==> src/rtl/seven_seg_digit_driver.sv <==
// Display back end for the stopwatch scan FSM: anode dead time, a per-frame digit
// snapshot, leading-zero blanking, colon blinking and output polarity.
module seven_seg_digit_driver #(
  parameter int BLANK_CYCLES   = 4,
  parameter int BLINK_FRAMES   = 250,
  parameter int ACTIVE_LOW_AN  = 1,
  parameter int ACTIVE_LOW_SEG = 1
) (
  input  logic        clk_i,
  input  logic        reset_n,
  input  logic [2:0]  state_i,
  input  logic [15:0] digits_i,
  input  logic        lz_blank_i,
  input  logic [1:0]  colon_mode_i,
  output logic [4:0]  anode_o,
  output logic [6:0]  seg_o
);

  typedef enum logic [2:0] {
    S0 = 3'b000,
    S1 = 3'b001,
    S2 = 3'b011,
    S3 = 3'b100,
    S4 = 3'b010
  } scan_state_t;

  localparam int BW = $clog2(BLANK_CYCLES + 2);
  localparam int FW = $clog2(BLINK_FRAMES + 1);
  localparam logic [BW-1:0] BLANK_INIT = BW'(BLANK_CYCLES);
  localparam logic [FW-1:0] FRAME_LAST = FW'(BLINK_FRAMES - 1);
  localparam logic [4:0]    AN_INV     = (ACTIVE_LOW_AN != 0) ? 5'h1F : 5'h00;
  localparam logic [6:0]    SEG_INV    = (ACTIVE_LOW_SEG != 0) ? 7'h7F : 7'h00;

  logic [2:0]    state_q;
  logic [BW-1:0] blank_cnt;
  logic [BW-1:0] cnt_next;
  logic [15:0]   snapshot;
  logic [15:0]   snap_next;
  logic [FW-1:0] frame_cnt;
  logic          blink_phase;
  logic          state_change;
  logic          frame_start;
  logic          colon_vis;
  logic          blank1, blank2, blank3;
  logic [4:0]    an_sel;
  logic [6:0]    seg_next;
  logic [3:0]    nib;
  logic          show_digit;

  function automatic logic [6:0] decode(input logic [3:0] d);
    case (d)
      4'd0:    decode = 7'h3F;
      4'd1:    decode = 7'h06;
      4'd2:    decode = 7'h5B;
      4'd3:    decode = 7'h4F;
      4'd4:    decode = 7'h66;
      4'd5:    decode = 7'h6D;
      4'd6:    decode = 7'h7D;
      4'd7:    decode = 7'h07;
      4'd8:    decode = 7'h7F;
      4'd9:    decode = 7'h6F;
      default: decode = 7'h40;
    endcase
  endfunction

  assign state_change = (state_i != state_q);
  assign frame_start  = (state_i == S0) && (state_q != S0);
  // Dig0 at the frame-start edge must already come from the fresh digits.
  assign snap_next    = frame_start ? digits_i : snapshot;
  assign cnt_next     = state_change ? BLANK_INIT :
                        ((blank_cnt == '0) ? '0 : blank_cnt - 1'b1);

  assign colon_vis = (colon_mode_i == 2'b01) || (colon_mode_i == 2'b11) ||
                     ((colon_mode_i == 2'b10) && blink_phase);

  assign blank3 = lz_blank_i && (snap_next[15:12] == 4'd0);
  assign blank2 = blank3 && (snap_next[11:8] == 4'd0);
  assign blank1 = blank2 && (snap_next[7:4] == 4'd0);

  always_comb begin
    an_sel     = 5'b00000;
    nib        = 4'd0;
    show_digit = 1'b0;
    seg_next   = 7'h00;
    case (state_i)
      S0: begin an_sel = 5'b00001; nib = snap_next[3:0];   show_digit = 1'b1;    end
      S1: begin an_sel = 5'b00010; nib = snap_next[7:4];   show_digit = !blank1; end
      S2: begin an_sel = 5'b00100; nib = snap_next[11:8];  show_digit = !blank2; end
      S3: begin an_sel = 5'b01000; nib = snap_next[15:12]; show_digit = !blank3; end
      S4: begin an_sel = 5'b10000; seg_next = colon_vis ? 7'h03 : 7'h00;       end
      default: ;
    endcase
    if (show_digit) seg_next = decode(nib);
  end

  // Outputs are computed from the next state so segments change at the switch edge
  // while the anode waits for the dead-time counter to drain.
  always_ff @(posedge clk_i or negedge reset_n) begin
    if (!reset_n) begin
      state_q     <= S0;
      blank_cnt   <= BLANK_INIT;
      snapshot    <= 16'h0000;
      blink_phase <= 1'b1;
      frame_cnt   <= '0;
      anode_o     <= AN_INV;
      seg_o       <= SEG_INV;
    end else begin
      state_q   <= state_i;
      blank_cnt <= cnt_next;
      if (frame_start) begin
        snapshot <= digits_i;
        if (frame_cnt == FRAME_LAST) begin
          frame_cnt   <= '0;
          blink_phase <= ~blink_phase;
        end else begin
          frame_cnt <= frame_cnt + 1'b1;
        end
      end
      anode_o <= ((cnt_next == '0) ? an_sel : 5'b00000) ^ AN_INV;
      seg_o   <= seg_next ^ SEG_INV;
    end
  end

endmodule

==> config.mk <==
export PLATFORM = ihp-sg13g2
export DESIGN_NAME = seven_seg_digit_driver
export DESIGN_NICKNAME = d
export VERILOG_FILES = /design/src/rtl/seven_seg_digit_driver.sv
export SDC_FILE = /design/constraint.sdc
export NUM_CORES = 1
export LEC_CHECK = 0
export ABC_CLOCK_PERIOD_IN_PS = 1900
export BUFFER_PORTS_ARGS = -buffer_cell sg13g2_buf_2
export CORE_MARGIN = 18
export CORE_UTILIZATION = 40
export CTS_CLUSTER_DIAMETER = 60
export DETAILED_ROUTE_END_ITERATION = 7
export HOLD_SLACK_MARGIN = 0.02
export PLACE_DENSITY = 0.62
export SLEW_MARGIN = 25
export SYNTH_ARGS = -nofsm -noshare
export SYNTH_HDL_FRONTEND = slang
export SYNTH_SLANG_ARGS = --single-unit
==> constraint.sdc <==
create_clock -name clk_i -period 1.9 [get_ports clk_i]
set_input_delay 0.285 -clock clk_i [delete_from_list [all_inputs] [get_ports clk_i]]
set_output_delay 0.285 -clock clk_i [all_outputs]
set_load 0.1 [all_outputs]
**Word level (Yosys, flattened, before mapping)**

Memories as Yosys holds them, arrays and structs flattened.
Index checks and enable logic that the tools add are counted.

- $add $sub $neg: 2
- Multipliers: 0
- Divide/modulo/power cells: 0
- Magnitude comparators: 0
- Equal/unequal tests: 9
- Shift operators: 0
- Muxes and demuxes: 11
- Bitwise operators: 3
- Reductions and logical operators: 18

Operator list:

| cell | number |
|---|---|
| one-hot mux 5 bit (5 select lines) | 1 |
| 2-to-1 mux 16 bit | 1 |
| one-hot mux 4 bit (4 select lines) | 1 |
| zero test 4 bit | 3 |
| zero test 3 bit | 3 |
| adder 8 x 1 -> 8 bit (second input constant) | 1 |
| equality test 8 bit (second input constant) | 1 |
| 2-to-1 mux 8 bit | 1 |
| 2-to-1 mux 7 bit | 1 |
| inverter 7 bit | 1 |
| equality test 3 x 2 -> 1 bit (second input constant) | 2 |
| 2-to-1 mux 3 bit | 2 |
| logical AND 1 bit | 5 |
| 2-to-1 mux 5 bit | 1 |
| inverter 5 bit | 1 |
| equality test 2 bit (second input constant) | 2 |
| 2-to-1 mux 2 bit | 2 |
| one-hot mux 1 bit (4 select lines) | 1 |
| equality test 3 x 1 -> 1 bit (second input constant) | 1 |
| equality test 3 bit (second input constant) | 1 |
| zero test 1 bit | 3 |
| inequality test 3 bit | 1 |
| nonzero test 3 bit | 1 |
| subtractor 3 x 1 -> 3 bit (second input constant) | 1 |
| other kinds (4) | 5 |

- Flip-flop bits (word level): 43
- Bits in latches: 0
- Memory bits (writable): 0
- ROM bits: 112
- Output and inout port bits: 12
- Word-level logic and storage cells: 51
- Memories: 1

Memory list:

| name | words | width | read ports | clocked after memory_dff | wr ports | line | text |
|---|---|---|---|---|---|---|---|
| (name not given) | 16 | 7 | 1 | 0 | 0 | 51 | `case (d)` |

**Logic depth before layout (Yosys ltp)**

Gate-level depths: netlist of the first run.

- Depth after elaboration: 11
- Gate-level depth with buffers: 9
- Mapped depth without buffers: 6

**Least setup slack after synthesis of the first run**

OpenSTA, ideal clock, no wires.

- Kind: input port to flip-flop
- From: in state_i[0]
- To: reg frame_cnt[7]
- Library setup time: 0.122 ns
- Arrival time: 1.281 ns
- Data required time: 1.778 ns
- Setup slack: 0.497 ns
- Stages: 8
- Path buffers: 2
- Cells stage by stage: buf_8 nor3_2 nor2b_2 buf_8 and4_2 nor2b_2 o21ai_1 mux2_1

- Longest elaborated chain between the ends: 2

Ends and longest elaborated chain:

| what | line | text |
|---|---|---|
| start, declared | 11 | `input logic [2:0] state_i,` |
| zero test 3 bit | 67 | `assign frame_start = (state_i == S0) && (state_q != S0);` |
| logical AND 1 bit | 67 |  |
| end signal, assigned | 116 | `frame_cnt <= frame_cnt + 1'b1;` |
| end, declared | 39 | `logic [FW-1:0] frame_cnt;` |

No other way between the ends.
A chain may end at the register's enable or synchronous reset.

**Worst setup path in the final report of the first run**

- From: reg state_q[0]
- To: reg seg_o[3]

- Longest elaborated chain between the ends: 11

Ends and longest elaborated chain:

| what | line | text |
|---|---|---|
| start, declared | 34 | `logic [2:0] state_q;` |
| start signal, assigned | 108 | `state_q <= state_i;` |
| nonzero test 3 bit (*) | 67 |  |
| logical AND 1 bit (*) | 67 |  |
| 2-to-1 mux 16 bit (*) | -- |  |
| branches (longest 6 deep; another with memory read (16 x 7 bit)) | -- |  |
| 2-to-1 mux 7 bit (*) | 93 | `if (show_digit) seg_next = decode(nib);` |
| inverter 7 bit (no source line) (*) | -- |  |
| end signal, assigned | 120 | `seg_o <= seg_next ^ SEG_INV;` |
| end, declared | 16 | `output logic [6:0] seg_o` |

Every way passes the cells marked *.

==> summary by stage, run 1 <==
Outcome
The run finished with clean final reports.

Die
The starting utilization of the core area is 0.415. The die span in y is 134 µm. For this design the top-level I/O count stands at 36. The die is 134 µm wide.

Across the placement rows, the number of tap cells is 0. The number of placement rows is 25. The floorplan step defined a die boundary enclosing 17900 µm².

In this run the standard cell core region covers 9210 µm².

Layout
For this run, the post-layout net count is 280. From synthesis to final layout, the design area changed by 13.0%. Of the cells placed in the final design, the portion with a size suffix greater than 1 is 0.201. The cell area after layout is 4320 µm². The filler cell count is 557.

The repair_antennas step left the layout with diodes totalling 0.

Pwr
The share of total power dissipated in combinational logic is 0.158. Of the total power, registers draw 0.669. The cell internal power dissipation is 1.72 mW. The share of total power dissipated in the clock network is 0.173.

The largest vdd supply drop is 0.00438 V. The static leakage power is 324 nW. The net switching power of the design is 0.476 mW. In this run the power density over the cells is 510 nW/µm². The proportion of total power due to net switching is 0.216.

Worst setup path
The startpoint of the worst register-to-register path is state_q[0]. The sort of element at the start of the critical path is a flop. The count of cells along the worst register-to-register path is 7. The most repeated library cell on the critical path is sg13g2_a221oi_1. The worst register-to-register path has a setup slack of 0.38 ns. The instance count on the critical path is 7.

The required time at the worst-slack endpoint is 2.00 ns. At the worst endpoint, the arrival time is 1.62 ns. STA classifies the critical path endpoint as a flop. The dominant delay contributor by cell family on the critical path is compound AO/OA/AOI/OAI gates.

Together, buffers and inverters on the worst path number 1. The worst register-to-register path ends at seg_o[3]. Along the worst path, the maximum fanout reaches 7.

The signal on the critical path passes through nor3_2, mux2_1, a221oi_1, buf_1, nand3_1, o21ai_1, a221oi_1. The critical-path cell with the highest stage delay is sg13g2_nor3_2. The peak per-stage delay on the critical path is 0.26 ns. The category of the most critical setup path is flop to flop.

Synth
The number of warning messages in the yosys log is 1. Of the post-synthesis cell area, the dominant cell type holds 0.551. The proportion of synthesized area in mux cells is 0.104. The dominant cell type by area after synthesis is sg13g2_dfrbpq_1. The total of flip-flops plus latches after synthesis is 43. The cell area that synthesis handed to floorplanning was 3820 µm². The average cell area after synthesis is 18.9 µm². The simple-gate portion of the synthesized area is 0.177. The total nets after synthesis is 226.

The share of the Yosys chip area taken by registers is 0.551. The synthesized instance count is 202. The synthesized-area fraction occupied by ao, oa, aoi and oai cells is 0.0717.

The XOR/XNOR share of the synthesized area is 0.0418. The post-synthesis cell type count is 27. By area, the combinational part of the netlist is dominated by simple AND/OR/NAND/NOR gates. Yosys attributes the largest share of cell area to sg13g2_dfrbpq_1 55%, sg13g2_mux2_1 10%, sg13g2_nor3_1 2.8%.

Worst hold path
The startpoint identified for the worst hold timing path is digits_i[11]. The worst hold-check path type is primary input to flop. The worst hold path endpoint is snapshot[11]. Along the worst hold path, the cell count comes to 2.

Place
The placed instances occupy a cell area of 4160 µm². Port buffering added 35 buffers. Summed over all nets, the half-perimeter wirelength after detailed placement is 4820 µm. At the end of routability-driven placement, the weighted congestion stood at 0.487.

Timing
Measured against its own limit, the worst slew margin works out to 0.850. The achievable clock frequency is 657 MHz. For the pin with the worst max-slew slack, the measured transition is 0.376 ns. The final hold violation count is 0.

The number of max-slew violations in the final report is 0. After routing, the total negative slack on setup checks comes to 0 ns. For the finished layout, the period the worst path requires is 1.52 ns. Setup repair after global routing left no endpoint under its margin. The number of max-fanout violations in the final report is 0. The final worst clock skew is 0.00572 ns.

The tightest hold path in the finished design has a slack of 0.252 ns. The portion of the clock cycle consumed by the worst path in the final layout is 0.801. Setup violations remaining at the end of the flow were counted as 0.

Global routing
The number of antenna violations at the first check in global routing is 0. The overall routing resource usage is 0.0502. The total global routing overflow is 0.

The wire length of the first global-routing pass is 9730 µm. The via count of the first global-routing pass is 1653. Entering global routing, the biggest net connects 9 pins.

CTS
CTS built an H-tree with a depth of 3. The clock transition time at the flip-flop clock pins of the worst setup and hold paths is 0.05 ns. Counting along the longest clock path gives a buffer depth of 2. The later pin in the worst-skew pair is clocked with a latency of 0.23 ns. In this run, CTS created clock tree buffers numbering 9. TritonCTS built the clock tree. The total number of clock tree sinks is 43. The cell at the root of the clock tree is sg13g2_buf_4.

The number of gates resized after CTS was 0. The buffers inserted during post-CTS setup optimization is 0. For this design, the CTS-stage hold fixing added 0 buffers.

Detailed routing
The mean routed wirelength per cell is 23.4 µm. The post-detailed-route DRC marker count is 0. The detailed-router iteration count before antenna repair is 4. The wire length on Metal2 is 3040 µm. The via count of the routed design is 1519. The total Metal3 wirelength after detailed routing is 2950 µm. In this run the remaining antenna-violating nets after routing total 0. The via density per instance is 5.86. The amount of wire on Metal4 after detailed routing is 84 µm.

The count of routing violations after the opening detailed-route iteration is 86. The total wirelength of the detailed-routed design is 6070 µm.

Job
The max-cap violation count is 0.
through the flow:
| stage | power, mW | std cells | utilization | setup WS (ns) |
|---|---|---|---|---|
| 4_1_cts | 2.22 | 259 | 0.469 | 0.368 |
| 3_3_place_gp | 1.83 | 245 | 0.452 | 0.330 |
| 2_1_floorplan | 1.74 | 202 | - | 0.497 |
| 6_report | 2.20 | 259 | 0.469 | 0.378 |
| 5_1_grt | 2.30 | 259 | 0.469 | 0.215 |
| 3_5_place_dp | 1.84 | 245 | 0.452 | 0.315 |
Yosys cell counts, drive strengths merged:
cell / count
a21oi: 7
a22oi: 3
nand3b: 1
nor4: 7
nor2b: 8
nor2: 14
and4: 1
a221oi: 6
inv: 17
dfrbpq: 43
nand3: 5
nand2: 10
xnor2: 7
and2: 3
mux2: 22
nor3: 14
xor2: 4
o21ai: 10
buf: 10
or2: 1
nand2b: 9
power groups by stage:
stage,Sequential (mW),Clock [mW],Combinational [mW]
floorplan,1.47,0,0.271
global placement,1.49,0,0.346
global route,1.49,0.432,0.378
finish,1.47,0.381,0.347
CTS,1.47,0.396,0.349
detailed placement,1.49,0,0.348
sequential cells by signal, indices dropped and copies added (netlist names):
| signal | cells |
|---|---|
| snapshot | 16 |
| frame_cnt | 8 |
| seg_o | 7 |
| anode_o | 5 |
| blank_cnt | 3 |
| state_q | 3 |
| blink_phase | 1 |
metal layers:
layer,part of all wire,track usage
Metal2,0.50,0.119
Metal3,0.49,0.0859
Metal4,0.014,0
Metal5,0,0
final cells by class:
type,count,area (µm²),area share
Sequential cell,43,2110,0.488
Multi-Input combinational cell,132,1510,0.349
Timing Repair Buffer,53,452,0.105
Clock buffer,9,131,0.0303
Inverter,17,92.5,0.0214
Clock inverter,5,27.2,0.00631
cell usage in the layout, fill, tap and decap left out, types with 7 or more instances in the layout:
cell type and count:
sg13g2_nand2b_1 9, sg13g2_nor3_1 12, sg13g2_nor2_1 14, sg13g2_buf_2 37
sg13g2_inv_1 22, sg13g2_xnor2_1 7, sg13g2_dfrbpq_1 43, sg13g2_nand2_1 10
sg13g2_buf_4 9, sg13g2_buf_1 16, sg13g2_a21oi_1 7, sg13g2_o21ai_1 10
sg13g2_mux2_1 22
worst max-delay path by stage:
stage | start | to | slack [ns]
finish | state_q[0] | seg_o[3] | 0.38
global route | state_q[1] | seg_o[4] | 0.22
CTS | state_q[0] | seg_o[4] | 0.37
detailed placement | state_i[0] | seg_o[4] | 0.32
global placement | state_i[0] | seg_o[4] | 0.33
floorplan | state_i[0] | frame_cnt[7] | 0.50
cell families after synthesis:
kind of cell | count (synthesis)
AO/OA/AOI/OAI | 26
AND/OR/NAND/NOR | 73
buffers and inverters | 27
multiplexers | 22
XOR/XNOR | 11
flip-flops | 43
worst reg2reg max path: stages, from the launching register on:
cell and delay [ns]:
sg13g2_dfrbpq_1 0.19, sg13g2_nor3_2 0.26, sg13g2_mux2_1 0.23, sg13g2_a221oi_1 0.25
sg13g2_buf_1 0.20, sg13g2_nand3_1 0.11, sg13g2_o21ai_1 0.06, sg13g2_a221oi_1 0.08
No activity file was read; power rests on OpenSTA's default activity.
==> run 2, diff against run 1 <==
Settings changed: ABC_CLOCK_PERIOD_IN_PS 1900 to 1400.
Clock period 1.9 ns to 1.4 ns, I/O delays scaled along.
==> run 2 against run 1 <==
  * Die area stayed put
  * Via count is 3.5% higher
  * Global-route usage is 0.097 points higher
  * Clock skew is 0.0023 ns lower
  * Wire length is 2.7% higher
  * Critical endpoint is now seg_o[1]
  * Largest cell class unchanged
  * Largest power group unchanged
==> summary by stage, run 2 (synthesis results as in run 1) <==
Worst hold path
The cell count of the worst hold path came to 2 (unchanged). The worst hold-check path type is primary input to flop.

Detailed routing
The total wirelength of the detailed-routed design is 6240 µm (+2.7%). The via count of the routed design was 1572 (+3.5%). The detailed-router iteration count before antenna repair is 4 (unchanged). The mean routed wirelength per cell was 22.6 µm (-3.6%). The residual antenna-violating net count after detailed routing is 0 (unchanged). The post-detailed-route DRC marker count is 0 (unchanged).

The via density per instance came to 5.70 (-2.9%). The count of routing violations after the opening detailed-route iteration came to 103 (+20%).

Worst setup path
The reg2reg setup slack was 0.1 ns (-0.28 ns). The category of the most critical setup path is flop to flop. The worst setup path is launched from a flop.

The count of cells along the worst register-to-register path is 8 (+1). The maximum fanout along the worst path was 8 (+1). The worst setup path is captured at a flop. The required time at the worst-slack endpoint came to 1.50 ns (-0.50 ns).

The arrival time of the worst setup path is 1.41 ns (-0.21 ns).

Die
The die span in y was 134 µm (unchanged). The number of well taps is 0 (unchanged). The number of placement rows is 25 (unchanged). The core area is 9210 µm² (unchanged). The horizontal extent of the die is 134 µm (unchanged). The starting utilization of the core area is 0.415 (unchanged). The die area is 17900 µm² (unchanged). The I/O pin count is 36 (unchanged).

Layout
Leaving out fill and tap cells, the most frequent cell in the layout is sg13g2_dfrbpq_1. The area growth from synthesis to layout is 17.3%. The most flop-heavy register is snapshot. The flip-flop count of the largest register after layout is 16 (unchanged). The layout cell share with drive strength beyond 1 is 0.214 (+0.0130). The number of antenna repair diodes is 0 (unchanged). The end-of-flow core utilization was 0.487 (+0.0179).

The count of nets after finishing is 297 (+6.1%). In the layout the commonest cells are 42 x sg13g2_dfrbpq_1, 41 x sg13g2_buf_2, 27 x sg13g2_buf_1. The largest registers in the layout are snapshot x16, frame_cnt x8, seg_o x7.

Place
The last weighted congestion value of the routability-driven placer is 0.483 (-0.80%). The count of port buffers added during placement came to 35 (unchanged). The final HPWL from detailed placement is 4900 µm (+1.8%).

CTS
The number of buffers inserted for hold repair after clock tree synthesis came to 0 (unchanged). The CTS buffer count came to 9 (unchanged). The cell at the root of the clock tree is sg13g2_buf_4. TritonCTS built the clock tree. The buffer levels on the longest clock path is 2 (unchanged).

The H-tree depth is 3 (unchanged). The clock transition time at the flip-flop clock pins of the worst setup and hold paths is 0.05 ns (about the same). The clock latency on the worst-skew pair came to 0.23 ns (about the same).

The total number of clock tree sinks is 43 (unchanged).

Timing
The actual slew at the worst max-slew pin was 0.225 ns (-0.151 ns). The number of max-fanout violations in the final report was 0 (unchanged). The post-layout minimum cycle time is 1.30 ns (-0.218 ns). The number of max-slew violations in the final report is 0 (unchanged).

The setup-violating endpoint count in the final report is 0 (unchanged). The tightest slew margin relative to the limit is 0.910 (+0.0601). The final hold violation count was 0 (unchanged). The summed negative setup slack over all endpoints came to 0 ns (unchanged).

The achievable clock frequency is 767 MHz (+17%). The final worst clock skew was 0.00337 ns (-0.00235 ns). Setup repair after global routing could not meet its margin everywhere. The portion of the clock cycle consumed by the worst path in the final layout came to 0.931 (+0.131).

Global routing
The number of antenna violations at the first check in global routing came to 0 (unchanged). The wire length of the first global-routing pass is 10000 µm (+2.9%). The via count of the first global-routing pass is 1672 (+1.1%). The pin count of the biggest net entering global routing is 9 (unchanged). The overall routing resource usage is 0.0512 (+0.000972).

The total global routing overflow was 0 (unchanged).

Pwr
The part of the power in registers is 0.663 (-0.006). The net switching power of the design is 0.659 mW (+39%). The largest vdd supply drop is 0.00591 V (+35%). The static leakage power is 316 nW (-2.2%). The proportion of total power due to net switching is 0.218 (+0.00227).

The power density over cell area came to 673 nW/µm² (+32%). The share of power burned in the clock network is 0.173 (about the same). The cell internal power dissipation is 2.36 mW (+37%).

The combinational share of power came to 0.164 (+0.006).

Job
The max-cap violation count is 0 (unchanged).

Outcome
The run finished with clean final reports.
-- run 2: cell count changes in the layout (fill, tap and decap cells not counted), sizes merged --
cell / before / now
buf: 62 / 79
-- run 2: layout make-up --
class | count | area, µm²
sequential | 43 | 2110
multi-input combinational | 132 | 1510
timing repair buffer | 70 | 615
inverter | 17 | 92.5
fill | 545 | 4730
clock inverter | 5 | 27.2
clock buffer | 9 | 131
-- run 2: routing by layer --
layer   share of wire  routed length [µm]  global-route usage
Metal2           0.51                3210               0.122
Metal3           0.48                2980              0.0863
Metal4         0.0075                  47                   0
Metal5              0                   0                   0
-- run 2: final timing paths --
check,startpoint,end
hold / removal,digits_i[14],snapshot[14]
max in group asynchronous,reset_n,snapshot[5]
setup reg to reg,state_q[2],seg_o[1]
min in group asynchronous,reset_n,frame_cnt[4]
setup / recovery,state_q[2],seg_o[1]
hold reg to reg,frame_cnt[2],frame_cnt[2]
-- run 2: repair_timing --
item | CTS | global route
resized for setup | 0 | 1
endpoints found under the setup margin | 0 | 4
setup buffers | 0 | 3
-- run 2: through the flow --
stage / total power, mW / instances / instance area (µm²) / setup slack [ns] / hold WS [ns]
final: 3.02 / 276 / 4480 / 0.0960 / 0.178
after global routing: 3.15 / 276 / 4480 / -0.00934 / 0.153
after CTS: 3.04 / 274 / 4470 / 0.0765 / 0.168
after detailed placement: 2.52 / 260 / 4310 / 0.0139 / 0.288
after global placement: 2.51 / 260 / 4310 / 0.0304 / 0.267
after floorplan: 2.36 / 202 / 3820 / 0.00182 / 0.242
-- run 2: worst max-delay path, stage by stage (launching register included) --
cell	delay, ns
sg13g2_dfrbpq_2	0.20
sg13g2_nor3_2	0.11
sg13g2_buf_8	0.11
sg13g2_mux2_1	0.15
sg13g2_a221oi_1	0.18
sg13g2_buf_2	0.17
sg13g2_or2_1	0.10
sg13g2_a22oi_1	0.07
sg13g2_o21ai_1	0.08
-- run 2: power by group through the flow --
stage / clock [mW] / sequential (mW) / combinational, mW
2_1_floorplan: 0 / 1.99 / 0.368
3_3_place_gp: 0 / 2.02 / 0.486
3_5_place_dp: 0 / 2.02 / 0.494
4_1_cts: 0.539 / 2.00 / 0.497
5_1_grt: 0.589 / 2.02 / 0.541
6_report: 0.521 / 2.00 / 0.496
==> run 3, diff against run 2 <==
Settings changed: ABC_AREA from default to 1, CORE_UTILIZATION 40 to 30, PLACE_DENSITY 0.62 to 0.49.
==> run 3 against run 2 <==
  * Synthesized cell count is 30% higher
  * Core utilization is 8.4 points lower
  * Fmax decreased by 2.7%
  * Non-clock buffer count increased by 33
  * Sequential power down 2%
  * Count of clock-buffer cells in the layout stayed put
  * Critical endpoint is now seg_o[3]
  * Combinational power is 28% higher
==> summary by stage, run 3 <==
Outcome
The run finished with clean final reports.

Pwr
The part of the power in registers was 0.627 (-0.036). The proportion of total power due to net switching came to 0.236 (+0.0179). The combinational share of power came to 0.202 (+0.038). The overall power of the completed layout is 3.13 mW (+3.6%). The net switching power of the design is 0.738 mW (+12%).

The static leakage power is 476 nW (+51%). The share of power burned in the clock network is 0.171 (-0.002). The cell internal power dissipation was 2.39 mW (+1.2%).

The largest vdd supply drop came to 0.0118 V (+99%). The power density over cell area came to 625 nW/µm² (-7.2%).

Die
The core area is 12400 µm² (+35%). The horizontal extent of the die is 150 µm (+12%). The die area came to 22400 µm² (+25%). The die span in y came to 150 µm (+12%).

The I/O pin count is 36 (unchanged). The starting utilization of the core area is 0.312 (-0.103). The number of placement rows is 29 (+16%).

The number of well taps is 0 (unchanged).

Worst hold path
The cell count of the worst hold path came to 2 (unchanged). The startpoint of the tightest hold check path is state_i[1]. The worst hold path endpoint is state_q[1]. The min-delay analysis places its worst path in the category primary input to flop.

Worst setup path
The worst setup path is captured at a flop. The required time at the worst-slack endpoint is 1.52 ns (+0.02 ns). The sort of element at the start of the critical path is a flop. The startpoint of the worst register-to-register path is state_q[0]. In this run the critical register-to-register path is captured at seg_o[3]. The arrival time of the worst setup path is 1.46 ns (+0.05 ns). The count of cells along the worst register-to-register path came to 13 (+5). The maximum fanout along the worst path was 8 (unchanged). The worst setup path is of the flop to flop kind.

The reg2reg setup slack is 0.06 ns (-0.04 ns).

CTS
The clock latency on the worst-skew pair is 0.23 ns (about the same). The clock transition time at the flip-flop clock pins of the worst setup and hold paths is 0.04 ns (about the same). The number of buffers inserted for hold repair after clock tree synthesis is 0 (unchanged). The buffer levels on the longest clock path came to 2 (unchanged). The cell at the root of the clock tree is sg13g2_buf_4. The CTS tree is built. The CTS buffer count came to 9 (unchanged).

The total number of clock tree sinks is 43 (unchanged). The H-tree depth was 3 (unchanged).

Synth
Summed over all instances, the cell type with the most area after synthesis is sg13g2_dfrbpq_1. Yosys instantiated no cell more often than sg13g2_inv_1. Counting instances in the post-synthesis netlist gives the leading cell types as 50 x sg13g2_inv_1, 44 x sg13g2_nand2_1, 43 x sg13g2_dfrbpq_1. The post-synthesis cell type count is 24 (-11%). The total nets after synthesis was 286 (+27%).

Sorting the synthesized cells by area gives the leading types as sg13g2_dfrbpq_1 54%, sg13g2_nand2_1 8.2%, sg13g2_inv_1 7.0%. The number of warning messages in the yosys log was 1 (unchanged). The total standard cell area after synthesis came to 3880 µm² (+1.4%). The share of Yosys cell area claimed by the top area cell type is 0.544 (-0.00776).

The sequential area share after synthesis was 0.544 (-0.00776). The average cell area after synthesis is 14.8 µm² (-22%). The total of flip-flops plus latches after synthesis was 43 (unchanged).

The synthesized instance count was 262 (+30%). The commonest register cell after synthesis is sg13g2_dfrbpq_1.

Detailed routing
The detailed-router iteration count before antenna repair is 4 (unchanged). The residual antenna-violating net count after detailed routing came to 0 (unchanged). The total wirelength of the detailed-routed design was 7360 µm (+18%). The mean routed wirelength per cell came to 19.6 µm (-13%).

The via count of the routed design was 1853 (+18%). The via density per instance is 4.94 (-13%). The count of routing violations after the opening detailed-route iteration is 116 (+13%). The post-detailed-route DRC marker count is 0 (unchanged).

Timing
The tightest slew margin relative to the limit is 0.915 (+0.00428). The portion of the clock cycle consumed by the worst path in the final layout came to 0.957 (+0.0254). Setup repair after global routing could not meet its margin everywhere. The number of max-slew violations in the final report is 0 (unchanged).

The setup-violating endpoint count in the final report is 0 (unchanged). The final worst clock skew is 0.00496 ns (+0.00159 ns). The final worst-path setup slack came to 0.0604 ns (-0.0356 ns). The post-layout minimum cycle time was 1.34 ns (+0.0356 ns).

The actual slew at the worst max-slew pin is 0.214 ns (-0.0107 ns). The final hold violation count is 0 (unchanged). The summed negative setup slack over all endpoints is 0 ns (unchanged). The achievable clock frequency is 746 MHz (-2.7%). The number of max-fanout violations in the final report came to 0 (unchanged).

Global routing
The number of antenna violations at the first check in global routing is 0 (unchanged). The wire length of the first global-routing pass was 11500 µm (+15%). The overall routing resource usage is 0.0470 (-0.00422). The pin count of the biggest net entering global routing was 9 (unchanged). The total global routing overflow is 0 (unchanged). The via count of the first global-routing pass came to 1969 (+18%).

Job
The max-cap violation count was 0 (unchanged).

Layout
The count of nets after finishing is 396 (+33%). In the final layout, the registers with the most flip-flops are snapshot x16, frame_cnt x8, seg_o x7. The most flop-heavy register is snapshot. Relative to the synthesized area, the layout overhead comes to 29.0%.

The number of non-filler instances in the completed layout is 375 (+36%). The layout cell share with drive strength beyond 1 came to 0.232 (+0.0182). Leaving out fill and tap cells, the most frequent cell in the layout is sg13g2_buf_1. In the layout the commonest cells are 57 x sg13g2_buf_1, 52 x sg13g2_inv_1, 42 x sg13g2_dfrbpq_1. The filler cell count is 838 (+54%).

The flip-flop count of the largest register after layout is 16 (unchanged). The number of antenna repair diodes was 0 (unchanged).

Place
The count of port buffers added during placement came to 35 (unchanged). The last weighted congestion value of the routability-driven placer is 0.501 (+3.6%). The instance count after placement with tap cells included is 348 (+34%). The final HPWL from detailed placement is 5660 µm (+16%). The pre-CTS setup slack is -0.155 ns (-0.169 ns).
run 3: repair_timing:
item                                    in CTS  in global routing
setup buffers                                2                 11
pin swaps                                    3                 15
endpoints found under the setup margin       7                  7
gates cloned                                 0                  0
resized for setup                           13                 23
run 3: how the worst max path moves through the flow:
stage                     startpoint  endpoint  slack, ns  cells past startpoint
final                     state_q[0]  seg_o[3]       0.06                     13
after global routing      state_q[0]  seg_o[3]      -0.09                     13
after CTS                 state_q[0]  seg_o[1]      0.002                     14
after detailed placement  state_i[0]  seg_o[2]      -0.16                     13
after global placement    state_i[0]  seg_o[0]      -0.17                     13
after floorplan           state_i[0]  seg_o[2]       0.05                     13
run 3: layer usage:
| metal | track usage | routed length [µm] |
|---|---|---|
| Metal2 | 0.111 | 3850 |
| Metal3 | 0.0798 | 3380 |
| Metal4 | 0.000414 | 122 |
| Metal5 | 0 | 0 |
run 3: cells by family (layout without fill, tap and decap cells):
| group | after synthesis | count (layout) | synth area share |
|---|---|---|---|
| AO/OA/AOI/OAI | 25 | 25 | 0.0599 |
| buffers and inverters | 54 | 167 | 0.0805 |
| flip-flops | 43 | 43 | 0.544 |
| AND/OR/NAND/NOR | 132 | 132 | 0.286 |
| XOR/XNOR | 8 | 8 | 0.0300 |
run 3: cell type report:
type                    count  area [µm²]  share of cell area
clock inverters             5        27.2             0.00544
multi-input cells         165        1550               0.310
flip-flops and latches     43        2110               0.422
inverters                  50         278              0.0555
repair buffers            103         909               0.182
clock buffers               9         131              0.0261
run 3: worst max-delay path, stage by stage (launching register included):
cell and delay [ns]:
sg13g2_dfrbpq_2 0.19, sg13g2_nor2_2 0.04, sg13g2_nand2_2 0.04, sg13g2_nand2_2 0.09
sg13g2_buf_8 0.11, sg13g2_o21ai_1 0.18, sg13g2_a21oi_2 0.13, sg13g2_inv_2 0.04
sg13g2_nor2_2 0.03, sg13g2_buf_2 0.08, sg13g2_o21ai_1 0.11, sg13g2_nand2_1 0.09
sg13g2_nor2_2 0.06, sg13g2_nor2_1 0.03
run 3: power groups by stage:
stage / clock network, mW / logic, mW / registers, mW
4_1_cts: 0.558 / 0.602 / 1.96
2_1_floorplan: 0 / 0.402 / 1.96
5_1_grt: 0.615 / 0.703 / 1.98
3_3_place_gp: 0 / 0.583 / 1.98
3_5_place_dp: 0 / 0.583 / 1.98
6_report: 0.534 / 0.633 / 1.96
run 3: metrics by stage:
stage | util | hold slack [ns] | area, µm²
6_report | 0.403 | 0.197 | 5000
5_1_grt | 0.403 | 0.180 | 5000
4_1_cts | 0.388 | 0.187 | 4820
3_5_place_dp | 0.370 | 0.266 | 4590
3_3_place_gp | 0.370 | 0.263 | 4590
2_1_floorplan | - | 0.242 | 3880
